==> config.mk <==
export PLATFORM = asap7
export DESIGN_NAME = pid
export DESIGN_NICKNAME = d
export VERILOG_FILES = /design/src/rtl/pid.sv
export SDC_FILE = /design/constraint.sdc
export NUM_CORES = 1
export LEC_CHECK = 0
export BUFFER_PORTS_ARGS = -buffer_cell BUFx2_ASAP7_75t_R
export CORE_ASPECT_RATIO = 1.75
export CORE_MARGIN = 0.75
export CORE_UTILIZATION = 50
export CORNER = TC
export DETAILED_ROUTE_END_ITERATION = 10
export GPL_ROUTABILITY_DRIVEN = 0
export HOLD_SLACK_MARGIN = 6.0
export PLACE_DENSITY_LB_ADDON = 0.05
export SYNTH_ARGS = -nofsm -noshare
export SYNTH_HDL_FRONTEND = slang
export SYNTH_SLANG_ARGS = --single-unit
==> constraint.sdc <==
# times in ps, capacitances in fF
create_clock -name clk -period 1070 [get_ports clk]
set_input_delay 107 -clock clk [delete_from_list [all_inputs] [get_ports clk]]
set_output_delay 107 -clock clk [all_outputs]
set_load 2 [all_outputs]
==> src/rtl/pid.sv <==
// PID output stage: integrates I with anti-windup, differences D, and
// produces a saturated, registered control variable u with a clamp flag.
module pid #(
  parameter int unsigned IN_W  = 6,
  parameter int unsigned OUT_W = 8
) (
  input  logic                    clk,
  input  logic                    rst_n,
  input  logic                    ena,
  input  logic signed [IN_W-1:0]  p_contrib,
  input  logic signed [IN_W-1:0]  i_contrib,
  input  logic signed [IN_W-1:0]  d_contrib,
  output logic signed [OUT_W-1:0] u,
  output logic                    sat
);

  localparam int unsigned ACC_W = OUT_W + 1;
  localparam int unsigned DIF_W = IN_W + 1;
  localparam int unsigned SUM_W = OUT_W + 2;
  localparam int unsigned HI_W  = SUM_W - OUT_W + 1;

  localparam logic signed [OUT_W-1:0] OUT_MAX = {1'b0, {(OUT_W-1){1'b1}}};
  localparam logic signed [OUT_W-1:0] OUT_MIN = {1'b1, {(OUT_W-1){1'b0}}};

  logic signed [OUT_W-1:0] integ_q, integ_d;
  logic signed [IN_W-1:0]  d_prev_q, d_prev_d;
  logic signed [OUT_W-1:0] u_q, u_d;
  logic                    sat_q, sat_d;

  logic signed [ACC_W-1:0] acc_sum;
  logic signed [DIF_W-1:0] ddiff;
  logic signed [SUM_W-1:0] sum;
  logic        [HI_W-1:0]  sum_hi;
  logic                    sum_fits;

  // Next-state datapath: clamped integrator, derivative difference, output sum.
  always_comb begin
    integ_d  = integ_q;
    d_prev_d = d_contrib;
    u_d      = u_q;
    sat_d    = sat_q;

    acc_sum = ACC_W'(integ_q) + ACC_W'(i_contrib);
    if (acc_sum[ACC_W-1] != acc_sum[ACC_W-2]) begin
      integ_d = acc_sum[ACC_W-1] ? OUT_MIN : OUT_MAX;
    end else begin
      integ_d = acc_sum[OUT_W-1:0];
    end

    ddiff = DIF_W'(d_contrib) - DIF_W'(d_prev_q);
    sum   = SUM_W'(p_contrib) + SUM_W'(integ_d) + SUM_W'(ddiff);

    // Sum fits OUT_W only when every bit above the OUT_W sign bit matches it.
    sum_hi   = sum[SUM_W-1:OUT_W-1];
    sum_fits = (&sum_hi) | ~(|sum_hi);
    sat_d    = ~sum_fits;
    if (sum_fits) begin
      u_d = sum[OUT_W-1:0];
    end else begin
      u_d = sum[SUM_W-1] ? OUT_MIN : OUT_MAX;
    end
  end

  always_ff @(posedge clk) begin
    if (!rst_n) begin
      integ_q  <= '0;
      d_prev_q <= '0;
      u_q      <= '0;
      sat_q    <= 1'b0;
    end else if (ena) begin
      integ_q  <= integ_d;
      d_prev_q <= d_prev_d;
      u_q      <= u_d;
      sat_q    <= sat_d;
    end
  end

  assign u   = u_q;
  assign sat = sat_q;

endmodule

-- After elaboration in Yosys (flattened, before gate mapping)
Index checks and enable logic that the tools add are counted.
W data, S select, Z words.
- bits in registers: 23
- input port bits: 21
- add/subtract/negate cells: 4
- eq/ne operators: 1
- muxes and demuxes: 4
- bitwise logic cells: 3
- reduce and logical (&&, ||, !) cells: 2
- operator list (cell ; count):
    $mux W8 ; 4
    $add A9 B7 Y10 ; 1
    $add A6 B8 Y9 ; 1
    $add A8 B6 Y9 ; 1
    $sub A6 B6 Y7 ; 1
    $reduce_and A3 Y1 ; 1
    $reduce_or A3 Y1 ; 1
    $not A1 Y1 ; 2
    $ne A1 B1 Y1 ; 1
    $or A1 B1 Y1 ; 1

-- Depth between registers and ports, before layout
Gate-level depths: netlist of run 1.
- depth after elaboration: 9
- gate-level depth with buffers: 23
- mapped depth without buffers: 22

-- Worst setup path before layout of run 1
OpenSTA, ideal clock, no wires.
- path type: input -> register
- start: input port i_contrib[0]
- end: register sat_q (netlist: sat)
- library setup time: 6.7 ps
- data arrival time: 802.4 ps
- required time: 1063.3 ps
- slack: 260.9 ps
- stages on the path: 22
- cell sequence: AND2x2 MAJx2 MAJx2 MAJx2 MAJx2 OA21x2 AO21x1 FAx1 BUFx3 MAJx2 INVx1 FAx1 NOR2x1 FAx1 MAJx2 MAJx2 MAJx2 INVx1 AO31x2 AO211x2 AOI221x1 AO221x1
- word-level cells in the longest chain between the ends: 9
- elaborated cells on any way between the ends: 11
- RTL lines (element ; line ; source):
    start, declared ; 11 ; input logic signed [IN_W-1:0] i_contrib,
    $add A8 B6 Y9 * ; 43 ; acc_sum = ACC_W'(integ_q) + ACC_W'(i_contrib);
    $mux W8 or $ne A1 B1 Y1 (tied branches) ; 45, 44 ;
    $mux W8 * ; 44 ; if (acc_sum[ACC_W-1] != acc_sum[ACC_W-2]) begin
    named net integ_d[1] ; 25 ; logic signed [OUT_W-1:0] integ_q, integ_d;
    $add A6 B8 Y9 * ; 51 ; sum = SUM_W'(p_contrib) + SUM_W'(integ_d) + SUM_W'(ddiff);
    $add A9 B7 Y10 * ; 51 ;
    $reduce_or A3 Y1 ; 55 ; sum_fits = (&sum_hi) | ~(|sum_hi);
    $not A1 Y1 ; 55 ;
    $or A1 B1 Y1 * ; 55 ;
    $not A1 Y1 * ; 56 ; sat_d = ~sum_fits;
    end signal, assigned ; 74 ; sat_q <= sat_d;
    end, declared ; 28 ; logic sat_q, sat_d;
Mark *: on every way through the listed nets, which the timed path passes. The rest lies on a longest branch.
A chain may end at the register's enable or synchronous reset.

-- Final worst setup path of run 1
- start: register integ_q[0]
- end: register u_q[6] (netlist: u[6])
- word-level cells in the longest chain between the ends: 9
- elaborated cells on any way between the ends: 12
- RTL lines (element ; line ; source):
    start, declared ; 25 ;
    start signal, assigned ; 71 ; integ_q <= integ_d;
    $add A8 B6 Y9 * ; 43 ;
    $mux W8 or $ne A1 B1 Y1 (tied branches) ; 45, 44 ;
    $mux W8 * ; 44 ;
    named net integ_d[1] ; 25 ;
    $add A6 B8 Y9 * ; 51 ;
    $add A9 B7 Y10 * ; 51 ;
    $reduce_or A3 Y1 ; 55 ;
    $not A1 Y1 ; 55 ;
    $or A1 B1 Y1 ; 55 ;
    $mux W8 * ; 57 ; if (sum_fits) begin
    end signal, assigned ; 73 ; u_q <= u_d;
    end, declared ; 27 ; logic signed [OUT_W-1:0] u_q, u_d;
Marked as above.

==> results.sh, run 1 <==
export IMPL_totalPowerFinal_uw=201
export IMPL_grt_busiest_layer="M3"
export IMPL_placed_cell_area_um2=37.3
export IMPL_rsz0062_at_grt="no"
export IMPL_grt_pass1_vias=2264
export IMPL_async_flop_share_pct=0
export IMPL_cts_hold_buf=0
export IMPL_crit_slowest_cell="FAx1"
export IMPL_syn_avg_cell_area_um2=0.130
export IMPL_cp_buffers_inverters=2
export IMPL_worst_path_most_repeated_cell="MAJx2"
export IMPL_worstMarginPinSlew_ps=221
export IMPL_layout_nets=318
export IMPL_grtUsagem4_pct=1.16
export IMPL_numCtsBuffers=3
export IMPL_vias=2317
export IMPL_status="complete, no violations"
export IMPL_chipWidth_um=7.69
export IMPL_drv_cap=0
export IMPL_area_delta_synth_final_pct=12.6
export IMPL_startpoint_type="flop"
export IMPL_cp_max_fo=10
export IMPL_m3_usage_pct=21.5
export IMPL_track_usage_pct=8.19
export IMPL_cts_setup_buffers=0
export IMPL_synth_warnings=1
export IMPL_initial_core_util_pct=51.7
export IMPL_crit_arrival_ps=978
export IMPL_maxSlewViolCount=0
export IMPL_fin_area_um2=37.7
export IMPL_worst_hold_path_num_cells=3
export IMPL_clock_latency_ps=51
export IMPL_synth_common_cells="INVx1, DFFHQNx1, NAND2x1, OA211x2"
export IMPL_p_per_area_nw_per_um2=5330
export IMPL_drt_iter0_markers=54
export IMPL_core_area_um2=64.8
export IMPL_cts_sinks=23
export IMPL_first_pass_iters=4
export IMPL_htreeDepth=1
export IMPL_ioPinCount=30
export IMPL_grt_overflow_total=0
export IMPL_finalCritPeriodShare_pct=87.7
export IMPL_drcViolationCount=0
export IMPL_ir_drop_mv=1.09
export IMPL_synthesis_area_um2=33.5
export IMPL_antennaDiodeCount=0
export IMPL_clk_pin_slew_ps=44
export IMPL_hp_class="reg -> reg"
export IMPL_synth_seq_cells=23
export IMPL_synth_most_common_cell="INVx1"
export IMPL_synth_top_area_share_pct=20.0
export IMPL_grt_pass1_wl_um=971
export IMPL_post_cts_resized=0
export IMPL_avgViaCountPerCell=6.42
export IMPL_drive_above_1_share_pct=47.0
export IMPL_cts_tree="done"
export IMPL_crit_family="adder cells"
export IMPL_cp_end_kind="flop"
export IMPL_yosys_top_cells_area="DFFHQNx1, FAx1, AO211x2"
export IMPL_path_class="reg -> reg"
export IMPL_synth_top_area_cell="DFFHQNx1"
export IMPL_cts_max_path_buffers=2
export IMPL_cp_required_ps=1110
export IMPL_fmax_ghz=1.07
export IMPL_finalSetupTns_ps=0
export IMPL_syn_instance_count=258
export IMPL_dr_wl_m4_um=30
export IMPL_drt_m2_wl_um=183
export IMPL_ys_flop_type="DFFHQNx1"
export IMPL_routed_wl_um=595
export IMPL_routed_wl_m3_um=368
export IMPL_hold_viol_final=0
export IMPL_fp_dieH_um=12.3
export IMPL_final_setup_viol_count=0
export IMPL_wl_per_cell_um=1.65
export IMPL_dieArea_um2=94.8
export IMPL_ys_seq_area_share_pct=20.0
export IMPL_critical_path_cell_chain="INVx1, AND2x2, MAJx2, MAJx2, MAJx2, MAJx2, OA21x2, AO21x1, FAx1, MAJx2, INVx1, FAx1, OR3x1, AO32x1, MAJx2, MAJx2, OR3x1, AO32x2, AOI221x1, AO211x2"
export IMPL_crit_path_max_incr_delay_ps=169
export IMPL_rr_worst_depth=20
export IMPL_dp_hpwl_um=497
export IMPL_final_util_pct=58.2
export IMPL_row_count=39
export IMPL_grt_max_degree=26
export IMPL_cp_num_cells=20
export IMPL_synth_nets=292
export IMPL_m2_usage_pct=13.8
export IMPL_fin_skew_ps=4.77
export IMPL_ctsRootBufferMaster="BUFx2"
export IMPL_relSlewSlack_pct=30.9
export IMPL_portBuffers=29
export IMPL_fin_crit_ps=938
export IMPL_synth_distinct_cells=38
export IMPL_ant_nets=0
export IMPL_leakagePower_uw=0.0262
## flip-flops by register name (all words and copies together), names as in the netlist
signal and cells:
u 8, integ_q 8, d_prev_q 6, sat 1
## metrics by stage
step / setup slack (ps) / hold slack, ps / instances
2_1_floorplan: 261 / 72.4 / 258
3_3_place_gp: 86.0 / 67.3 / 357
3_5_place_dp: 76.1 / 68.1 / 357
4_1_cts: 130 / 67.1 / 361
5_1_grt: 97.6 / 70.9 / 361
6_report: 132 / 66.2 / 361
## logic make-up after synthesis
| group | Yosys count | share of synthesized area (%) |
|---|---|---|
| AND/OR/NAND/NOR | 56 | 15.1 |
| buffers and inverters | 53 | 7.83 |
| adder cells (fa/ha/maj) | 27 | 13.4 |
| AO/OA/AOI/OAI | 77 | 33.0 |
| XOR/XNOR | 22 | 10.6 |
| flip-flops | 23 | 20.0 |
## report_power, final
part	leakage, uW	switching (uW)	internal [uW]	total, uW
sequential	0.00523	2.85	35.2	38.1
clock	0.000512	8.45	6.82	15.3
combinational	0.0205	71.8	76.1	148
## metal layers
metal / vias to the layer above / part of all wire, %
M1: 925 / -
M4: 20 / 5.0
M2: 1289 / 31
M3: 83 / 62
M7: - / 0
M5: 0 / 2.0
M6: 0 / 0
## final timing paths
path | start | to | slack, ps
min | u[0] | u[0] | 66
max reg2reg | integ_q[0] | u[6] | 132
min reg2reg | u[0] | u[0] | 66
max | integ_q[0] | u[6] | 132
## area by class of cell
cell class                      count  area [um^2]
Timing Repair Buffer               30         2.20
Multi-Input combinational cell    182         24.2
Fill cell                         377         27.1
Inverter                           44         1.94
Clock buffer                        4        0.423
Tap cell                           78         2.27
Sequential cell                    23         6.71
## tightest hold or removal path, cell delays in order (launching register included)
cell,delay (ps)
DFFHQNx1,55
INVx1,12
OAI21x1,13
AOI21x1,9
## placed cells by master, fill, tap and decap left out, types with 2 or more instances in the layout
cell,n
OA31x2,5
OA211x2,16
DFFHQNx1,23
INVx1,43
AO33x2,5
AOI22x1,2
OA21x2,4
AO21x1,13
AND3x1,4
XOR2x2,8
AOI221x1,3
NOR2x1,3
OAI21x1,3
FAx1,13
XNOR2x1,2
AO211x2,9
AO32x1,5
AND2x2,14
AOI21x1,3
AO221x1,3
AO31x2,3
OR3x1,7
NAND2x1,20
MAJx2,14
OR2x2,2
XNOR2x2,12
BUFx2,32
Note: power is estimated with default switching activity, not from simulation.
==> run 2: changes to the inputs <==
clock period = 1110 ps   (was 1070 ps; I/O delays follow)
==> run 2 against run 1 <==
Against the previous run:
- critical path depth rose by 2
- routed wire length up 1.3%
- via count decreased by 2.0%
- critical path type is now in -> reg
- critical endpoint is now sat
==> results.sh, run 2 (synthesis gave the netlist of run 1 again) <==
export IMPL_layout_nets=317
export IMPL_grt_pass1_vias=2313
export IMPL_drcViolationCount=0
export IMPL_dp_cells=356
export IMPL_cts_hold_buf=0
export IMPL_fmax_ghz=1.06
export IMPL_cts_setup_buffers=0
export IMPL_ioPinCount=30
export IMPL_maxSlewViolCount=0
export IMPL_ctsRootBufferMaster="BUFx2"
export IMPL_cp_end_kind="flop"
export IMPL_cts_max_path_buffers=2
export IMPL_numCtsBuffers=3
export IMPL_relSlewSlack_pct=30.6
export IMPL_post_cts_resized=0
export IMPL_row_count=39
export IMPL_track_usage_pct=8.42
export IMPL_fin_crit_ps=946
export IMPL_hold_viol_final=0
export IMPL_finalSetupTns_ps=0
export IMPL_fp_dieH_um=12.3
export IMPL_routed_wl_um=603
export IMPL_reg2reg_slack_ps=168
export IMPL_totalPowerFinal_uw=194
export IMPL_cp_required_ps=1161
export IMPL_drv_cap=0
export IMPL_first_pass_iters=2
export IMPL_ant_nets=0
export IMPL_clock_latency_ps=50
export IMPL_wl_per_cell_um=1.68
export IMPL_antennaDiodeCount=0
export IMPL_p_per_area_nw_per_um2=5140
export IMPL_layout_common_cells="INVx1, BUFx2, DFFHQNx1"
export IMPL_clk_pin_slew_ps=42
export IMPL_grt_overflow_total=0
export IMPL_fin_skew_ps=4.37
export IMPL_final_setup_viol_count=0
export IMPL_layout_cells_non_filler=360
export IMPL_grt_pass1_wl_mm=1.01
export IMPL_finalCritPeriodShare_pct=85.3
export IMPL_drt_iter0_markers=50
export IMPL_ir_drop_mv=0.921
export IMPL_leakagePower_uw=0.0261
export IMPL_path_class="in -> reg"
export IMPL_dieArea_um2=94.8
export IMPL_area_delta_synth_final_pct=12.3
export IMPL_chipWidth_um=7.69
export IMPL_crit_arrival_ps=997
export IMPL_grt_max_degree=26
export IMPL_layout_commonest_cell="INVx1"
export IMPL_htreeDepth=1
export IMPL_initial_core_util_pct=51.7
export IMPL_worstMarginPinSlew_ps=222
export IMPL_dp_hpwl_um=510
export IMPL_hp_class="reg -> reg"
export IMPL_drive_above_1_share_pct=46.8
export IMPL_portBuffers=29
export IMPL_rsz0062_at_grt="no"
export IMPL_cts_sinks=23
export IMPL_vias=2270
export IMPL_core_area_um2=64.8
export IMPL_startpoint_type="primary input"
export IMPL_avgViaCountPerCell=6.31
export IMPL_status="complete, no violations"
export IMPL_cts_tree="done"
export IMPL_cp_max_fo=10
==> run 2: worst paths after layout <==
path         cells past startpoint  endpoint          from
max                             22       sat  i_contrib[0]
max reg2reg                     22       sat    integ_q[0]
min reg2reg                      3      u[2]          u[2]
min                              3      u[2]          u[2]
==> run 2: through the flow <==
stage	hold slack [ps]	setup slack [ps]	cell area [um^2]	util (%)
6_report	66.1	164	37.6	58.1
3_3_place_gp	67.3	113	37.2	57.4
3_5_place_dp	67.6	101	37.2	57.4
5_1_grt	68.9	129	37.6	58.1
2_1_floorplan	72.4	297	33.5	-
4_1_cts	66.7	164	37.6	58.1
==> run 2: power by group <==
group	total [uW]	internal, uW	switching [uW]
logic	143	72.6	69.9
registers	36.7	34.0	2.74
clock network	14.5	6.58	7.90
total	194	113	80.6
==> run 2: critical path: stages <==
cell	delay [ps]
BUFx2	17
AND2x2	23
MAJx2	29
MAJx2	31
MAJx2	29
MAJx2	31
OA21x2	25
AO21x1	25
FAx1	171
MAJx2	62
INVx1	16
FAx1	93
NOR2x1	29
FAx1	32
MAJx2	39
MAJx2	32
MAJx2	30
INVx1	11
AO31x2	30
AO211x2	35
AOI221x1	45
AO221x1	46
==> run 2: final cells by class <==
type	instances	area, um^2
inverters	44	1.94
flip-flops and latches	23	6.71
well taps	78	2.27
multi-input cells	182	24.2
repair buffers	29	2.11
fillers	389	27.2
clock buffers	4	0.423
==> run 2: per-layer routing <==
metal,GRT usage (%),routed length [um]
M4,1.34,26
M3,21.9,372
M2,14.5,188
M5,2.01,15
M6,0,0
M7,0,0
==> run 3: changes to the inputs <==
ABC_AREA = 1   (was default)
HOLD_SLACK_MARGIN = default   (was 6.0)
==> run 3 against run 2 <==
Against the previous run:
- synthesized area fell by 5.8%
- critical endpoint unchanged
- power decreased by 0.70%
- critical path depth rose by 5
- flip-flop and latch count is the same
==> results.sh, run 3 <==
export IMPL_status="complete, no violations"
export IMPL_htreeDepth=1
export IMPL_hold_slack_ps=64.3
export IMPL_clock_latency_ps=50
export IMPL_dieArea_um2=90.2
export IMPL_grt_overflow_total=0
export IMPL_avgViaCountPerCell=5.62
export IMPL_finalCritPeriodShare_pct=71.9
export IMPL_p_per_area_nw_per_um2=5370
export IMPL_grt_max_degree=27
export IMPL_ioPinCount=30
export IMPL_wl_per_cell_um=1.43
export IMPL_cts_tree="done"
export IMPL_synth_top_area_share_pct=21.2
export IMPL_fin_skew_ps=4.21
export IMPL_track_usage_pct=7.92
export IMPL_crit_arrival_ps=832
export IMPL_ctsRootBufferMaster="BUFx2"
export IMPL_initial_core_util_pct=51.3
export IMPL_dr_wl_m4_um=19
export IMPL_synth_top_area_cell="DFFHQNx1"
export IMPL_layout_cells_non_filler=380
export IMPL_cts_hold_buf=0
export IMPL_synth_nets=311
export IMPL_clk_pin_slew_ps=41
export IMPL_cts_setup_buffers=0
export IMPL_ant_nets=0
export IMPL_grt_pass1_wl_um=926
export IMPL_leakagePower_uw=0.0249
export IMPL_cts_max_path_buffers=2
export IMPL_ys_seq_area_share_pct=21.2
export IMPL_routed_wl_m3_um=345
export IMPL_worst_path_most_repeated_cell="INVx1"
export IMPL_synthesis_area_um2=31.6
export IMPL_synth_distinct_cells=28
export IMPL_cp_required_ps=1145
export IMPL_synth_seq_cells=23
export IMPL_synth_common_cells="INVx1, AOI21x1, AO21x1, DFFHQNx1"
export IMPL_fin_crit_ps=798
export IMPL_synth_warnings=1
export IMPL_hold_viol_final=0
export IMPL_maxSlewViolCount=0
export IMPL_routed_wl_um=542
export IMPL_seq_power_share_pct=19.0
export IMPL_fp_dieH_um=12.0
export IMPL_async_flop_share_pct=0
export IMPL_ys_flop_type="DFFHQNx1"
export IMPL_vias=2137
export IMPL_syn_instance_count=277
export IMPL_fmax_ghz=1.25
export IMPL_timing_rr_start="integ_q[2]"
export IMPL_hp_class="reg -> reg"
export IMPL_finalSetupTns_ps=0
export IMPL_chipWidth_um=7.51
export IMPL_crit_path_start="i_contrib[0]"
export IMPL_drt_iter0_markers=13
export IMPL_cts_sinks=23
export IMPL_p_sw_share_pct=48.3
export IMPL_crit_path_max_incr_delay_ps=74
export IMPL_row_count=38
export IMPL_yosys_top_cells_area="DFFHQNx1, AOI21x1, FAx1"
export IMPL_drt_m2_wl_um=164
export IMPL_startpoint_type="primary input"
export IMPL_numCtsBuffers=3
export IMPL_layout_nets=339
export IMPL_core_area_um2=61.5
export IMPL_cp_max_fo=6
export IMPL_worstMarginPinSlew_ps=187
export IMPL_worstHoldStart="u[0]"
export IMPL_post_cts_resized=0
export IMPL_intPower_uw=99.4
export IMPL_dp_hpwl_um=480
export IMPL_cp_end_kind="flop"
export IMPL_layout_setup_ws_ps=312
export IMPL_area_delta_synth_final_pct=13.4
export IMPL_drcViolationCount=0
export IMPL_syn_avg_cell_area_um2=0.114
export IMPL_p_clk_share_pct=7.5
export IMPL_path_class="in -> reg"
export IMPL_drv_cap=0
export IMPL_dp_cells=376
export IMPL_power_frac_comb_pct=73.5
export IMPL_power_switching_uw=92.9
export IMPL_synth_most_common_cell="INVx1"
export IMPL_layout_commonest_cell="INVx1"
export IMPL_antennaDiodeCount=0
export IMPL_rsz0062_at_grt="no"
export IMPL_drive_above_1_share_pct=30.9
export IMPL_fillCellCount=381
export IMPL_crit_slowest_cell="FAx1"
export IMPL_place_worst_setup_slack_ps=249
export IMPL_layout_common_cells="INVx1, BUFx2, AOI21x1"
export IMPL_first_pass_iters=2
export IMPL_final_setup_viol_count=0
export IMPL_relSlewSlack_pct=41.6
export IMPL_portBuffers=29
export IMPL_ir_drop_mv=1.08
export IMPL_grt_pass1_vias=2210
==> run 3: worst paths after layout <==
kind / endpoint / slack, ps / depth (start not counted)
min: u[0] / 64 / 2
min reg2reg: u[0] / 64 / 2
max reg2reg: sat / 318 / 24
max: sat / 312 / 27
==> run 3: critical path: cells and delay by family <==
family,cells,cell delay [ps]
AOI/OAI and AO/OA,11,264
xor gates and xnor gates,1,30
adders and majority gates,4,197
buffers and inverters,6,100
and+or+nand+nor,5,127
==> run 3: final cells by class <==
class                      count  area, um^2  area share (%)
multi-input combinational    188        21.6            60.3
sequential                    23        6.71            18.7
timing repair buffer          29        2.11            5.90
tap                           76        2.22            6.19
inverter                      60        2.76            7.70
clock buffer                   4       0.423            1.18
==> run 3: power by group through the flow <==
stage	registers (uW)	clock network [uW]	logic, uW
finish	36.5	14.5	141
floorplan	37.2	0	127
global route	37.0	15.3	149
global placement	37.8	0	142
detailed placement	37.8	0	143
CTS	36.6	14.7	143
==> run 3: per-stage QoR <==
stage	total power, uW	area (um^2)	utilization, %
global placement	180	35.4	57.5
detailed placement	180	35.4	57.5
floorplan	164	31.6	-
finish	192	35.8	58.2
global route	202	35.8	58.2
CTS	194	35.8	58.2
==> run 3: metal layers <==
layer  up-vias  share of wire, %  GRT usage, %
M1         900                 -             -
M5           0               2.2          1.78
M7           -                 0             0
M2        1158                30          13.3
M3          61                64          20.9
M6           0                 0             0
M4          18               3.5          1.28
==> run 3: kinds of logic (layout without fill, tap and decap cells) <==
group,count (synthesis),count (layout),share of synthesized area [%]
AOI/OAI and AO/OA,99,99,33.7
and+or+nand+nor,58,58,17.2
DFF,23,23,21.2
buffers and inverters,66,93,10.3
xor gates and xnor gates,16,16,8.27
adders and majority gates,15,15,9.24
